===== config.mk =====
export PLATFORM = ihp-sg13g2
export DESIGN_NAME = layer_controller
export DESIGN_NICKNAME = d
export VERILOG_FILES = /design/src/rtl/common.sv /design/src/rtl/addr_sweeper.sv /design/src/rtl/layer_controller.sv
export SDC_FILE = /design/constraint.sdc
export NUM_CORES = 1
export LEC_CHECK = 0
export CAP_MARGIN = 20
export CELL_PAD_IN_SITES_DETAIL_PLACEMENT = 1
export CELL_PAD_IN_SITES_GLOBAL_PLACEMENT = 1
export CORE_MARGIN = 25
export CORE_UTILIZATION = 50
export CTS_CLUSTER_DIAMETER = 80
export DETAILED_ROUTE_END_ITERATION = 10
export DONT_BUFFER_PORTS = 1
export PLACE_DENSITY_LB_ADDON = 0.25
export SYNTH_ARGS = -nofsm -noshare
export SYNTH_HDL_FRONTEND = slang
export SYNTH_SLANG_ARGS = --single-unit

===== constraint.sdc =====
create_clock -name clk -period 4.73 [get_ports clk]
set_clock_uncertainty 0.15 [all_clocks]
set_input_delay 0.2365 -clock clk [delete_from_list [all_inputs] [get_ports clk]]
set_output_delay 0.2365 -clock clk [all_outputs]
set_load 0.05 [all_outputs]

===== src/rtl/common.sv =====
// Shared definitions for the canvas compositing path.
//   COLOR_WIDTH / COLOR_NONE : pixel format and the "transparent" clear value
//   COLOR_RED                : palette entry used by pen logic and benches
//   cmd_op_t                 : layer command opcodes
//   lc_state_t               : layer controller sequencer states
//   onehot4()                : canvas index to one-hot write-enable
package common;

  localparam int COLOR_WIDTH = 8;
  localparam logic [COLOR_WIDTH-1:0] COLOR_NONE = 8'h00;
  localparam logic [COLOR_WIDTH-1:0] COLOR_RED  = 8'hE0;

  typedef enum logic [1:0] {
    CMD_TOGGLE_VIS = 2'd0,
    CMD_SELECT     = 2'd1,
    CMD_CLEAR      = 2'd2,
    CMD_NOP        = 2'd3
  } cmd_op_t;

  typedef enum logic {
    IDLE     = 1'b0,
    CLEARING = 1'b1
  } lc_state_t;

  function automatic logic [3:0] onehot4(input logic [1:0] idx);
    return 4'b0001 << idx;
  endfunction

endpackage


===== src/rtl/addr_sweeper.sv =====
// Linear address sweeper: counts 0 .. COUNT-1, one step per enabled cycle.
//   clk, reset_n : clock, asynchronous active-low reset
//   start        : restart the sweep at address 0
//   enable       : advance one address this cycle
//   count        : address issued this cycle
//   done         : high in the cycle the last address (COUNT-1) is issued
// The count parks at COUNT-1 after the last address; it never wraps.
module addr_sweeper #(
  parameter int COUNT = 64,
  parameter int W     = $clog2(COUNT)
) (
  input  logic         clk,
  input  logic         reset_n,
  input  logic         start,
  input  logic         enable,
  output logic [W-1:0] count,
  output logic         done
);

  localparam logic [W-1:0] LAST = W'(COUNT - 1);

  always_ff @(posedge clk or negedge reset_n) begin
    if (!reset_n) begin
      count <= '0;
    end else if (start) begin
      count <= '0;
    end else if (enable && (count != LAST)) begin
      count <= count + 1'b1;
    end
  end

  assign done = enable && (count == LAST);

endmodule


===== src/rtl/layer_controller.sv =====
// Layer controller for the four-canvas compositor.
//   frame_start          : vertical-blank pulse; shadow visibility goes live here
//   cmd_valid/ready/op/canvas : command channel
//   draw_req/ack/x/y/color    : pen write channel
//   canvas_we/wr_addr/wr_color: registered write port to the canvas memories
//   canvas_visible       : live visibility flags to the compositor
//   active_canvas        : canvas receiving pen writes
//   busy                 : clear sweep in progress
//   dbg_state            : sequencer state, for observation only
//
// Handshake: a command (pen request) transfers in a cycle where cmd_valid
// (draw_req) and cmd_ready (draw_ack) are both high on the rising edge. Both
// readies are high exactly when the sequencer is IDLE and do not depend on
// the valids; a command and a pen request may transfer in the same cycle.
module layer_controller
  import common::*;
#(
  parameter int WIDTH  = 640,
  parameter int HEIGHT = 480,
  parameter int ADDR_W = $clog2(WIDTH*HEIGHT),
  // Sized from WIDTH+1 / HEIGHT+1 so an out-of-range coordinate is
  // representable even when the canvas dimension is a power of two.
  localparam int X_W   = $clog2(WIDTH+1),
  localparam int Y_W   = $clog2(HEIGHT+1)
) (
  input  logic                   clk,
  input  logic                   reset_n,
  input  logic                   frame_start,
  input  logic                   cmd_valid,
  output logic                   cmd_ready,
  input  cmd_op_t                cmd_op,
  input  logic [1:0]             cmd_canvas,
  input  logic                   draw_req,
  output logic                   draw_ack,
  input  logic [X_W-1:0]         draw_x,
  input  logic [Y_W-1:0]         draw_y,
  input  logic [COLOR_WIDTH-1:0] draw_color,
  output logic [3:0]             canvas_we,
  output logic [ADDR_W-1:0]      canvas_wr_addr,
  output logic [COLOR_WIDTH-1:0] canvas_wr_color,
  output logic [3:0]             canvas_visible,
  output logic [1:0]             active_canvas,
  output logic                   busy,
  output lc_state_t              dbg_state
);

  localparam int N = WIDTH * HEIGHT;

  lc_state_t state_q, state_d;
  logic [3:0]  shadow_vis;
  logic [1:0]  clear_target;
  logic        cmd_fire, pen_fire, clear_start, pen_in_range;
  logic [ADDR_W-1:0] sweep_count;
  logic              sweep_done;
  logic [ADDR_W-1:0] pen_addr;

  logic [3:0]             we_d;
  logic [ADDR_W-1:0]      addr_d;
  logic [COLOR_WIDTH-1:0] color_d;

  assign cmd_ready   = (state_q == IDLE);
  assign draw_ack    = (state_q == IDLE);
  assign busy        = (state_q == CLEARING);
  assign dbg_state   = state_q;
  assign cmd_fire    = cmd_valid && cmd_ready;
  assign pen_fire    = draw_req && draw_ack;
  assign clear_start = cmd_fire && (cmd_op == CMD_CLEAR);

  assign pen_in_range = (draw_x < X_W'(WIDTH)) && (draw_y < Y_W'(HEIGHT));
  assign pen_addr     = ADDR_W'(draw_y) * ADDR_W'(WIDTH) + ADDR_W'(draw_x);

  addr_sweeper #(
    .COUNT (N),
    .W     (ADDR_W)
  ) u_sweeper (
    .clk     (clk),
    .reset_n (reset_n),
    .start   (clear_start),
    .enable  (state_q == CLEARING),
    .count   (sweep_count),
    .done    (sweep_done)
  );

  // Sequencer
  always_ff @(posedge clk or negedge reset_n) begin
    if (!reset_n) state_q <= IDLE;
    else          state_q <= state_d;
  end

  always_comb begin
    state_d = state_q;
    case (state_q)
      IDLE:     if (clear_start) state_d = CLEARING;
      CLEARING: if (sweep_done)  state_d = IDLE;
      default:  state_d = IDLE;
    endcase
  end

  // Command decode and visibility. canvas_visible samples the shadow value
  // from before any toggle in the same cycle, so a coincident toggle waits
  // for the following frame_start.
  always_ff @(posedge clk or negedge reset_n) begin
    if (!reset_n) begin
      shadow_vis     <= 4'b1111;
      canvas_visible <= 4'b1111;
      active_canvas  <= 2'd0;
      clear_target   <= 2'd0;
    end else begin
      if (frame_start) canvas_visible <= shadow_vis;
      if (cmd_fire) begin
        case (cmd_op)
          CMD_TOGGLE_VIS: shadow_vis[cmd_canvas] <= ~shadow_vis[cmd_canvas];
          CMD_SELECT:     active_canvas <= cmd_canvas;
          CMD_CLEAR:      clear_target  <= cmd_canvas;
          default:        ;
        endcase
      end
    end
  end

  // Write mux. Pen traffic is only acked in IDLE, so pen and clear writes
  // never compete; a pen write accepted alongside CMD_CLEAR lands one cycle
  // before the first clear write. Address/colour hold when no write issues.
  always_comb begin
    we_d    = 4'b0000;
    addr_d  = canvas_wr_addr;
    color_d = canvas_wr_color;
    if (state_q == CLEARING) begin
      we_d    = onehot4(clear_target);
      addr_d  = sweep_count;
      color_d = COLOR_NONE;
    end else if (pen_fire && pen_in_range) begin
      we_d    = onehot4(active_canvas);
      addr_d  = pen_addr;
      color_d = draw_color;
    end
  end

  always_ff @(posedge clk or negedge reset_n) begin
    if (!reset_n) begin
      canvas_we       <= 4'b0000;
      canvas_wr_addr  <= '0;
      canvas_wr_color <= '0;
    end else begin
      canvas_we       <= we_d;
      canvas_wr_addr  <= addr_d;
      canvas_wr_color <= color_d;
    end
  end

endmodule


==> results of run 1 <==
## cells by family (layout without fill, tap and decap cells)
kind of cell,after synthesis,in the layout
AOI/OAI and AO/OA,99,99
DFF,63,63
xor gates and xnor gates,43,43
and+or+nand+nor,190,190
muxes,3,3
buffers and inverters,55,99
## state kept, by name (all words and copies together), names as in the netlist
signal,cells
canvas_wr_addr,19
u_sweeper.count,19
shadow_vis,4
clear_target,2
busy,1
active_canvas,2
canvas_we,4
canvas_wr_color,8
canvas_visible,4
## power by group
group	internal [µW]	total (µW)	switching, µW
sequential	952	1180	229
clock	255	397	142
combinational	129	297	168
total	1340	1880	540
## tightest hold or removal path, cell delays in order
cell and delay, ns:
inv_1 0.07, xnor2_1 0.10, o21ai_1 0.05
## stage by stage
step / hold slack (ns) / utilization, % / area, µm²
floorplan: 0.110 / - / 6920
global placement: 0.120 / 50.0 / 6640
detailed placement: 0.126 / 50.0 / 6640
CTS: 0.00763 / 57.1 / 7590
global route: 0.0275 / 57.7 / 7660
finish: 0.0112 / 57.7 / 7660
## how the worst min path moves through the flow
| stage | startpoint | end | slack, ns |
|---|---|---|---|
| floorplan | shadow_vis[1] | shadow_vis[1] | 0.11 |
| global placement | shadow_vis[2] | shadow_vis[2] | 0.12 |
| detailed placement | shadow_vis[2] | shadow_vis[2] | 0.13 |
| CTS | draw_y[8] | canvas_wr_addr[17] | 0.008 |
| global route | draw_y[0] | canvas_wr_addr[9] | 0.03 |
| finish | draw_y[4] | canvas_wr_addr[11] | 0.01 |
## repair_timing
item	4_1_cts	5_1_grt
endpoints found under the hold margin	101	0
hold buffers	34	0
setup buffers	0	0
## synth_stat cells, drive strengths merged
cell type / instances
a21o: 8
a21oi: 14
a221oi: 8
a22oi: 22
and2: 10
and3: 2
and4: 1
buf: 37
dfrbpq: 63
inv: 18
mux2: 3
nand2: 70
nand2b: 11
nand3: 16
nand3b: 4
nand4: 8
nor2: 35
nor2b: 12
nor3: 13
nor4: 3
o21ai: 47
or2: 1
or3: 4
xnor2: 28
xor2: 15
## layout make-up
type                    count  share of cell area (%)
clock inverters             1                  0.0711
repair buffers             63                    10.0
multi-input cells         335                    43.2
clock buffers              17                    5.12
flip-flops and latches     63                    40.3
inverters                  18                    1.30
## routing by layer
layer   up-vias  part of all wire, %  routed length [µm]
Metal5        -                    0                   0
Metal4        0                  2.2                 316
Metal3       52                   40                5850
Metal2     1499                   58                8450
Metal1     1673                    -                   -
==> results.md, run 1 <==
* Chip width at 168 µm
* Synthesized Nets at 489
* Footprint of the multi-input gates at 3310 µm²
* Remaining Overflow, GRT at 0
* I/O pin cnt at 77
* DRT Pass-1 Iters at 4
* Status: complete, but fails checks
* Worst Path Required at 4.79 ns
* Final slew viol count at 0
* Max-fanout violation count at 1
* Initial DRC Count at 279
* Worst path most repeated cell: buf_1
* I/O Buffers at 0
* LEAKAGE at 0.349 µW
* Worst Path Buf+Inv at 4
* Initial antenna violation count at 0
* Synth unique cells at 34
* CP delay by family, top: simple AND/OR/NAND/NOR gates
* Final Hold Violating Endpoints at 0
* # rows at 30
* Htree depth at 4
* Syn Area/Cell at 15.3 µm²
* Starting Density at 52.1%
* Pwr/cell area at 245 nW/µm²
* GRT Metal2 Usage at 19.3%
* RSZ-0062 raised after global routing: false
* Reg2reg start: busy
* Slowest-stage cell, CP: nor2b_1
* Worst-path clk slew at 0.03 ns
* Vias/cell at 6.49
* Ant diodes at 0
* Sequential-to-total area share from yosys stat at 44.6%
* Vias in the first global route at 3358
* Post-DRT Antenna Nets at 0
* Die area at 28100 µm²
* Clock sink total at 63
* Layout Cells excl Fill at 497
* Worst setup SP type: flip-flop
* Core footprint at 13300 µm²
* Failing checks: fanout limit
* Cells along the critical path: inv_1 > buf_1 > nand3_1 > nor2b_1 > buf_1 > nor2_1 > buf_1 > nand2_1 > nand2_1
* Crit path max fanout at 7
* FMAX at 519 MHz
* FF+latch area at 3090 µm²
* Reg-to-reg slack, setup at 2.80 ns
* Final period util at 40.8%
* Final TNS setup at 0 ns
* Overall power at 1880 µW
* Yosys warns at 1
* HP Class: input port to flip-flop
* Yosys top cell area share at 44.6%
* Simple-Gate Fraction of Synth Area at 23.4%
* Reg2reg end: canvas_wr_addr[2]
* GRT Max-Usage Layer: Metal2
* DRC viols at 0
* Area growth, synth to finish at 10.6%
* Die height at 168 µm
* Worst Tran Pin Value at 0.538 ns
* CTS Buffer Depth at 2
* Reg2reg path depth at 9
* DP Worst Slack at 2.81 ns
* Largest family of logic cells by synthesized area: simple AND/OR/NAND/NOR gates
* Cell taking the most area after synthesis: dfrbpq_1
* Ranking of synthesized cells by area: dfrbpq_1, nand2_1, o21ai_1, xnor2_1, nor2_1
* Post-cts sizing count at 0
* CTS tree: done
* Gpl congestion at 0.517
* WL final at 14600 µm
* Pin count of the biggest net entering global routing at 64
* Worst setup path end: canvas_wr_addr[2]
* Relative max-transition margin at 78.6%
* Slowest cell delay on critical path at 0.37 ns
* Via count at 3224
* CP Class: flip-flop to flip-flop
* Worst Path Arrival at 1.99 ns
* Aggregate global-route resource usage at 6.99%
* Tmin final at 1.93 ns
* Commonest cells after routing, fill and taps aside: nand2_1, dfrbpq_1, o21ai_1
* Max cap viols at 0
* Post-Place Cells at 435
* XOR/XNOR Fraction of Synth Area at 9.02%
* CP Capture Type: flip-flop
* Mapped cell area at 6920 µm²
* Setup WS post-layout at 2.80 ns
* FF+latch count, synth at 63
* Logic depth of the worst path, buffers included at 9
* Crit path from: busy
* Wire per inst at 29.4 µm
* Metal4 Use GR at 0.0633%
* Peak VDD IR at 2.12 mV
* Final setup violation count at 0
* Root Driver: buf_4
* Most common cell after layout, fill and taps aside: nand2_1
* Syn Inst Count at 453
* Clock Latency Late Sink at 0.33 ns
* Worst hold stages at 3
* First-pass GRT wire length at 22800 µm
* Post-synthesis mux area share at 0.786%
* Layout cell share with drive strength beyond 1 at 4.63%
* TritonCTS buffer count at 17
* Metal3 usage at 9.67%
* Fillers at 865
* Nets at 534
* Half-perimeter wire length after placement at 10500 µm
* TAP cells at 0
* Compound-cell area share of the yosys netlist at 14.7%
(Power assumes the default switching activity.)
==> inputs of run 2 (changes only) <==
--- a/config.mk
+++ b/config.mk
@@ -9,7 +9,7 @@
 export CELL_PAD_IN_SITES_DETAIL_PLACEMENT = 1
 export CELL_PAD_IN_SITES_GLOBAL_PLACEMENT = 1
 export CORE_MARGIN = 25
-export CORE_UTILIZATION = 50
+export CORE_UTILIZATION = 49
 export CTS_CLUSTER_DIAMETER = 80
 export DETAILED_ROUTE_END_ITERATION = 10
 export DONT_BUFFER_PORTS = 1
==> constraint.sdc (replaced) <==
create_clock -name clk -period 2 [get_ports clk]
set_clock_uncertainty 0.15 [all_clocks]
set_input_delay 0.1 -clock clk [delete_from_list [all_inputs] [get_ports clk]]
set_output_delay 0.1 -clock clk [all_outputs]
set_load 0.05 [all_outputs]
==> run 2 against run 1 <==
Net effect: sequential power rose by 140%; via count rose by 4.2%; first-iteration DRC count fell by 25%; highest routed layer unchanged; critical path type unchanged; register-to-register slack got worse by 2.7 ns; the run ends with hold timing, fanout limit unresolved.
==> results.md, run 2 (same netlist as run 1, synthesis figures left out) <==
* TAP cells at 0 (unchanged)
* Tmin final at 1.85 ns (-0.0749 ns)
* Die height at 169 µm (+0.71%)
* Clock sink total at 63 (unchanged)
* Metal4 Use GR at 0.0790% (+0.016 points)
* Starting Density at 50.0% (-2.1 points)
* Relative max-transition margin at 77.7% (-0.91 points)
* Worst Tran Pin Value at 0.560 ns (+0.0228 ns)
* Failing checks: hold timing, fanout limit
* Core footprint at 13800 µm² (+4.2%)
* Metal3 usage at 11.1% (+1.4 points)
* Slowest cell delay on critical path at 0.39 ns (+0.02 ns)
* Root Driver: buf_4
* I/O Buffers at 0 (unchanged)
* Largest registers: canvas_wr_addr: 19 flops, u_sweeper.count: 19 flops, canvas_wr_color: 8 flops
* Post-cts sizing count at 0 (unchanged)
* Worst setup SP type: flip-flop
* CTS Buffer Depth at 2 (unchanged)
* Worst Path Required at 2.06 ns (-2.73 ns)
* FF+latch area at 3090 µm² (unchanged)
* Max cap viols at 0 (unchanged)
* Status: complete, but fails checks
* Gpl congestion at 0.529 (+2.2%)
* First-pass GRT wire length at 24100 µm (+5.9%)
* HP Class: input port to flip-flop
* Pin count of the biggest net entering global routing at 64 (unchanged)
* Pwr/cell area at 567 nW/µm² (+130%)
* Remaining Overflow, GRT at 0 (unchanged)
* WL final at 15500 µm (+6.1%)
* DRC viols at 0 (unchanged)
* RSZ-0062 raised after global routing: false
* GRT Max-Usage Layer: Metal2
* I/O pin cnt at 77 (unchanged)
* FMAX at 540 MHz (+4.0%)
* Area growth, synth to finish at 14.9%
* Layout cell share with drive strength beyond 1 at 4.64% (+0.014 points)
* Commonest cells after routing, fill and taps aside: nand2_1, dfrbpq_1, dlygate4sd3_1
* Post-DRT Antenna Nets at 0 (unchanged)
* Worst Path Arrival at 1.92 ns (-0.07 ns)
* Ant diodes at 0 (unchanged)
* Initial antenna violation count at 0 (unchanged)
* Die area at 28500 µm² (+1.4%)
* DRT Pass-1 Iters at 4 (unchanged)
* Max-fanout violation count at 1 (unchanged)
* Vias/cell at 6.50 (+0.16%)
* GRT Metal2 Usage at 19.3% (-0.040 points)
* Most common cell after layout, fill and taps aside: nand2_1
* Footprint of the multi-input gates at 3310 µm² (unchanged)
* Final slew viol count at 0 (unchanged)
* Clock Latency Late Sink at 0.33 ns (about the same)
* Final period util at 92.6% (+52 points)
* Final Hold Violating Endpoints at 1 (+1)
* Aggregate global-route resource usage at 7.38% (+0.39 points)
* Fillers at 923 (+6.7%)
* Half-perimeter wire length after placement at 10600 µm (+1.3%)
* Worst-path clk slew at 0.03 ns (about the same)
* Htree depth at 4 (unchanged)
* Worst hold-check slack at -0.0000224 ns (-0.0112 ns)
* CP Capture Type: flip-flop
* Peak VDD IR at 7.93 mV (+270%)
* LEAKAGE at 0.364 µW (+4.4%)
* Cells along the critical path: inv_1 > nand2_1 > nor3_2 > nand2_1 > dlygate4sd3_1 > o21ai_1 > dlygate4sd3_1
* CP Class: flip-flop to flip-flop
* Final setup violation count at 0 (unchanged)
* Via count at 3359 (+4.2%)
* CTS tree: done
* TritonCTS buffer count at 17 (unchanged)
* Slowest-stage cell, CP: dlygate4sd3_1
* Chip width at 169 µm (+0.71%)
* Crit path max fanout at 7 (unchanged)
* Vias in the first global route at 3544 (+5.5%)
* Final TNS setup at 0 ns (unchanged)
* Nets at 554 (+3.7%)
* Wire per inst at 30.0 µm (+2.0%)
* Initial DRC Count at 208 (-25%)
* # rows at 31 (+3.3%)
[run 2: changes by cell type in the layout (fill, tap and decap cells not counted)]
cell / delta
buf_2: +1
buf_1: +3
dlygate4sd3_1: +16
[run 2: final timing paths]
path,startpoint,end,slack [ns],cells past startpoint
hold / removal,draw_y[5],canvas_wr_addr[12],-0.00002,3
max in group asynchronous,reset_n,canvas_wr_color[3],0.72,5
setup reg to reg,busy,clear_target[0],0.15,7
hold reg to reg,shadow_vis[3],shadow_vis[3],0.13,1
setup / recovery,busy,clear_target[0],0.15,7
min in group asynchronous,reset_n,canvas_wr_addr[12],0.46,3
[run 2: per-stage QoR]
stage | power, µW | std cells | instance area, µm² | setup slack (ns) | util, %
CTS | 4540 | 505 | 7870 | 0.0357 | 56.8
floorplan | 3290 | 453 | 6920 | 0.441 | -
detailed placement | 3460 | 437 | 6650 | 0.357 | 48.1
finish | 4510 | 517 | 7950 | 0.147 | 57.5
global placement | 3430 | 437 | 6650 | 0.402 | 48.1
global route | 4720 | 517 | 7950 | 0.0504 | 57.5
[run 2: final cells by class]
class                           count  share of cell area (%)
Clock inverter                      1                  0.0684
Inverter                           18                    1.25
Clock buffer                       17                    4.93
Multi-Input combinational cell    335                    41.6
Timing Repair Buffer               83                    13.3
Sequential cell                    63                    38.8
[run 2: critical path, delay by kind of cell, from the launching register on]
family                 cells  cell delay, ns
buffers and inverters      3            0.93
AND/OR/NAND/NOR            3            0.39
flip-flops                 1            0.23
AO/OA/AOI/OAI              1            0.04
[run 2: where the power goes]
group / switching [µW] / internal (µW)
clock network: 347 / 602
logic: 414 / 348
registers: 548 / 2250
total: 1310 / 3200
[run 2: what timing repair did]
item                                   CTS  global route
setup buffers                            0             0
endpoints found under the hold margin  115             0
hold buffers                            50             0
[run 2: metal layers]
layer | wire length [µm] | vias to the layer above
Metal3 | 6820 | 53
Metal1 | - | 1717
Metal2 | 8440 | 1589
Metal5 | 0 | -
Metal4 | 255 | 0
==> inputs of run 3 (changes only) <==
--- a/config.mk
+++ b/config.mk
@@ -13,7 +13,7 @@
 export CTS_CLUSTER_DIAMETER = 80
 export DETAILED_ROUTE_END_ITERATION = 10
 export DONT_BUFFER_PORTS = 1
-export PLACE_DENSITY_LB_ADDON = 0.25
+export PLACE_DENSITY = 0.85
 export SYNTH_ARGS = -nofsm -noshare
 export SYNTH_HDL_FRONTEND = slang
 export SYNTH_SLANG_ARGS = --single-unit
==> run 3 against run 2 <==
Net effect: the flow finishes with violations (fanout limit); sequential power about the same; hold slack better by 0.025 ns; die area stayed put; global-route usage increased by 0.28 points; final cell count is 0.19% higher; total power is 0.49% higher; sequential share of layout area barely moved; clock-buffer cell count unchanged; maximum frequency is 3.3% lower; critical path depth grew 1; critical endpoint unchanged; largest cell class unchanged; largest power group unchanged.
==> results.md, run 3 (same netlist as run 1, synthesis figures left out) <==
* Status: complete, but fails checks
* Failing checks: fanout limit
* First-pass GRT wire length at 24600 µm (+2.0%)
* Final Hold Violating Endpoints at 0 (-1)
* Final period util at 95.8% (+3.2 points)
* Vias/cell at 6.73 (+3.5%)
* Final TNS setup at 0 ns (unchanged)
* Utilization after layout at 57.5% (about the same)
* Most common cell after layout, fill and taps aside: nand2_1
* Starting Density at 50.0% (unchanged)
* Largest registers: canvas_wr_addr: 19 flops, u_sweeper.count: 19 flops, canvas_wr_color: 8 flops
* Slowest-stage cell, CP: dlygate4sd3_1
* Reg2reg start: busy
* Ant diodes at 0 (unchanged)
* Reg2reg end: clear_target[0]
* Gpl congestion at 0.513 (-3.0%)
* Remaining Overflow, GRT at 0 (unchanged)
* Reg-to-reg slack, setup at 0.08 ns (-0.06 ns)
* Worst Hold End: canvas_wr_addr[15]
* CTS tree: done
* WL final at 16400 µm (+5.6%)
* Vias in the first global route at 3459 (-2.4%)
* Chip width at 169 µm (unchanged)
* Die height at 169 µm (unchanged)
* Pin count of the biggest net entering global routing at 64 (unchanged)
* Pwr/cell area at 570 nW/µm² (+0.42%)
* Commonest cells after routing, fill and taps aside: nand2_1, dfrbpq_1, dlygate4sd3_1
* DRT Pass-1 Iters at 4 (unchanged)
* LEAKAGE at 0.365 µW (+0.35%)
* CP Capture Type: flip-flop
* Worst hold stages at 4 (+1)
* Hold_sp: draw_x[8]
* Crit path max fanout at 8 (+1)
* TritonCTS buffer count at 17 (unchanged)
* Metal3 Wirelength at 6270 µm (-8.0%)
* Half-perimeter wire length after placement at 10800 µm (+2.3%)
* Final slew viol count at 0 (unchanged)
* Initial antenna violation count at 0 (unchanged)
* # rows at 31 (unchanged)
* Clock sink total at 63 (unchanged)
* Wire per inst at 31.6 µm (+5.4%)
* Highest metal used: Metal4
* Die area at 28500 µm² (unchanged)
* Clock Latency Late Sink at 0.33 ns (about the same)
* TAP cells at 0 (unchanged)
* I/O pin cnt at 77 (unchanged)
* Htree depth at 4 (unchanged)
* FMAX at 522 MHz (-3.3%)
* Post-DRT Antenna Nets at 0 (unchanged)
* HP Class: input port to flip-flop
* Max cap viols at 0 (unchanged)
* Cells along the critical path: inv_2 > nand2_1 > nor3_2 > buf_4 > nand2_1 > dlygate4sd3_1 > o21ai_1 > dlygate4sd3_1
* Relative max-transition margin at 78.8% (+1.1 points)
* Root Driver: buf_4
* Worst setup SP type: flip-flop
* Core footprint at 13800 µm² (unchanged)
* Peak VDD IR at 10.8 mV (+36%)
* Max-fanout violation count at 1 (unchanged)
* Aggregate global-route resource usage at 7.66% (+0.28 points)
* Final setup violation count at 0 (unchanged)
* Worst Tran Pin Value at 0.533 ns (-0.0275 ns)
* Via count at 3484 (+3.7%)
* RSZ-0062 raised after global routing: true
* Nets at 555 (+0.18%)
* Tmin final at 1.92 ns (+0.0633 ns)
* Slowest cell delay on critical path at 0.41 ns (+0.02 ns)
* CP Class: flip-flop to flip-flop
* DRC viols at 0 (unchanged)
* I/O Buffers at 0 (unchanged)
* Worst-path clk slew at 0.03 ns (about the same)
* Layout cell share with drive strength beyond 1 at 4.83% (+0.18 points)
* Initial DRC Count at 228 (+9.6%)
* Reg2reg path depth at 8 (+1)
* CTS Buffer Depth at 2 (unchanged)
* Routed wl Metal4 at 606 µm (+140%)
* Area growth, synth to finish at 14.9% (about the same)
* Worst Path Required at 2.06 ns (about the same)
* Worst Path Arrival at 1.98 ns (+0.06 ns)
* Metal2 WL at 9500 µm (+13%)
## run 3: power by group
part / internal, µW / switching, µW / total, µW
sequential: 2250 / 553 / 2810
clock: 603 / 347 / 950
combinational: 345 / 435 / 779
## run 3: how the worst max path moves through the flow
stage | from | end | slack (ns) | cells past startpoint
after global placement | draw_y[3] | canvas_wr_addr[17] | 0.43 | 8
after detailed placement | draw_y[3] | canvas_wr_addr[17] | 0.32 | 8
final | busy | clear_target[0] | 0.08 | 8
after CTS | reset_n | u_sweeper.count[10] | 0.07 | 1
after global routing | busy | clear_target[0] | -0.01 | 8
after floorplan | draw_y[5] | canvas_wr_addr[17] | 0.44 | 10
## run 3: stage by stage
step	cells	instance area (µm²)	worst slack, ns	hold WS (ns)	power (µW)
2_1_floorplan	453	6920	0.441	0.0456	3290
3_3_place_gp	438	6660	0.433	0.0270	3420
3_5_place_dp	438	6660	0.324	0.0318	3460
4_1_cts	505	7850	0.0727	0.00687	4530
5_1_grt	518	7960	-0.0133	0.0381	4730
6_report	518	7960	0.0840	0.0254	4530
## run 3: worst max-delay path: cells and delay by family (launching register included)
family / cells / cell delay (ns)
buffers and inverters: 4 / 1.06
AND/OR/NAND/NOR: 3 / 0.33
flip-flops: 1 / 0.22
AO/OA/AOI/OAI: 1 / 0.05
## run 3: what timing repair did
item,4_1_cts,5_1_grt
gates resized for setup,0,3
setup endpoints to repair,0,2
hold endpoints to repair,107,0
hold buffers,49,0
setup buffers,0,2
## run 3: layer usage
metal,track usage [%],up-vias
Metal3,9.90,90
Metal2,22.0,1673
Metal1,-,1721
Metal4,0.158,0
Metal5,0,-
## run 3: layout make-up
class                   count  area, µm²
clock buffers              17        392
fillers                   916       5880
inverters                  18        102
multi-input cells         335       3310
clock inverters             1       5.44
flip-flops and latches     63       3090
repair buffers             84       1060
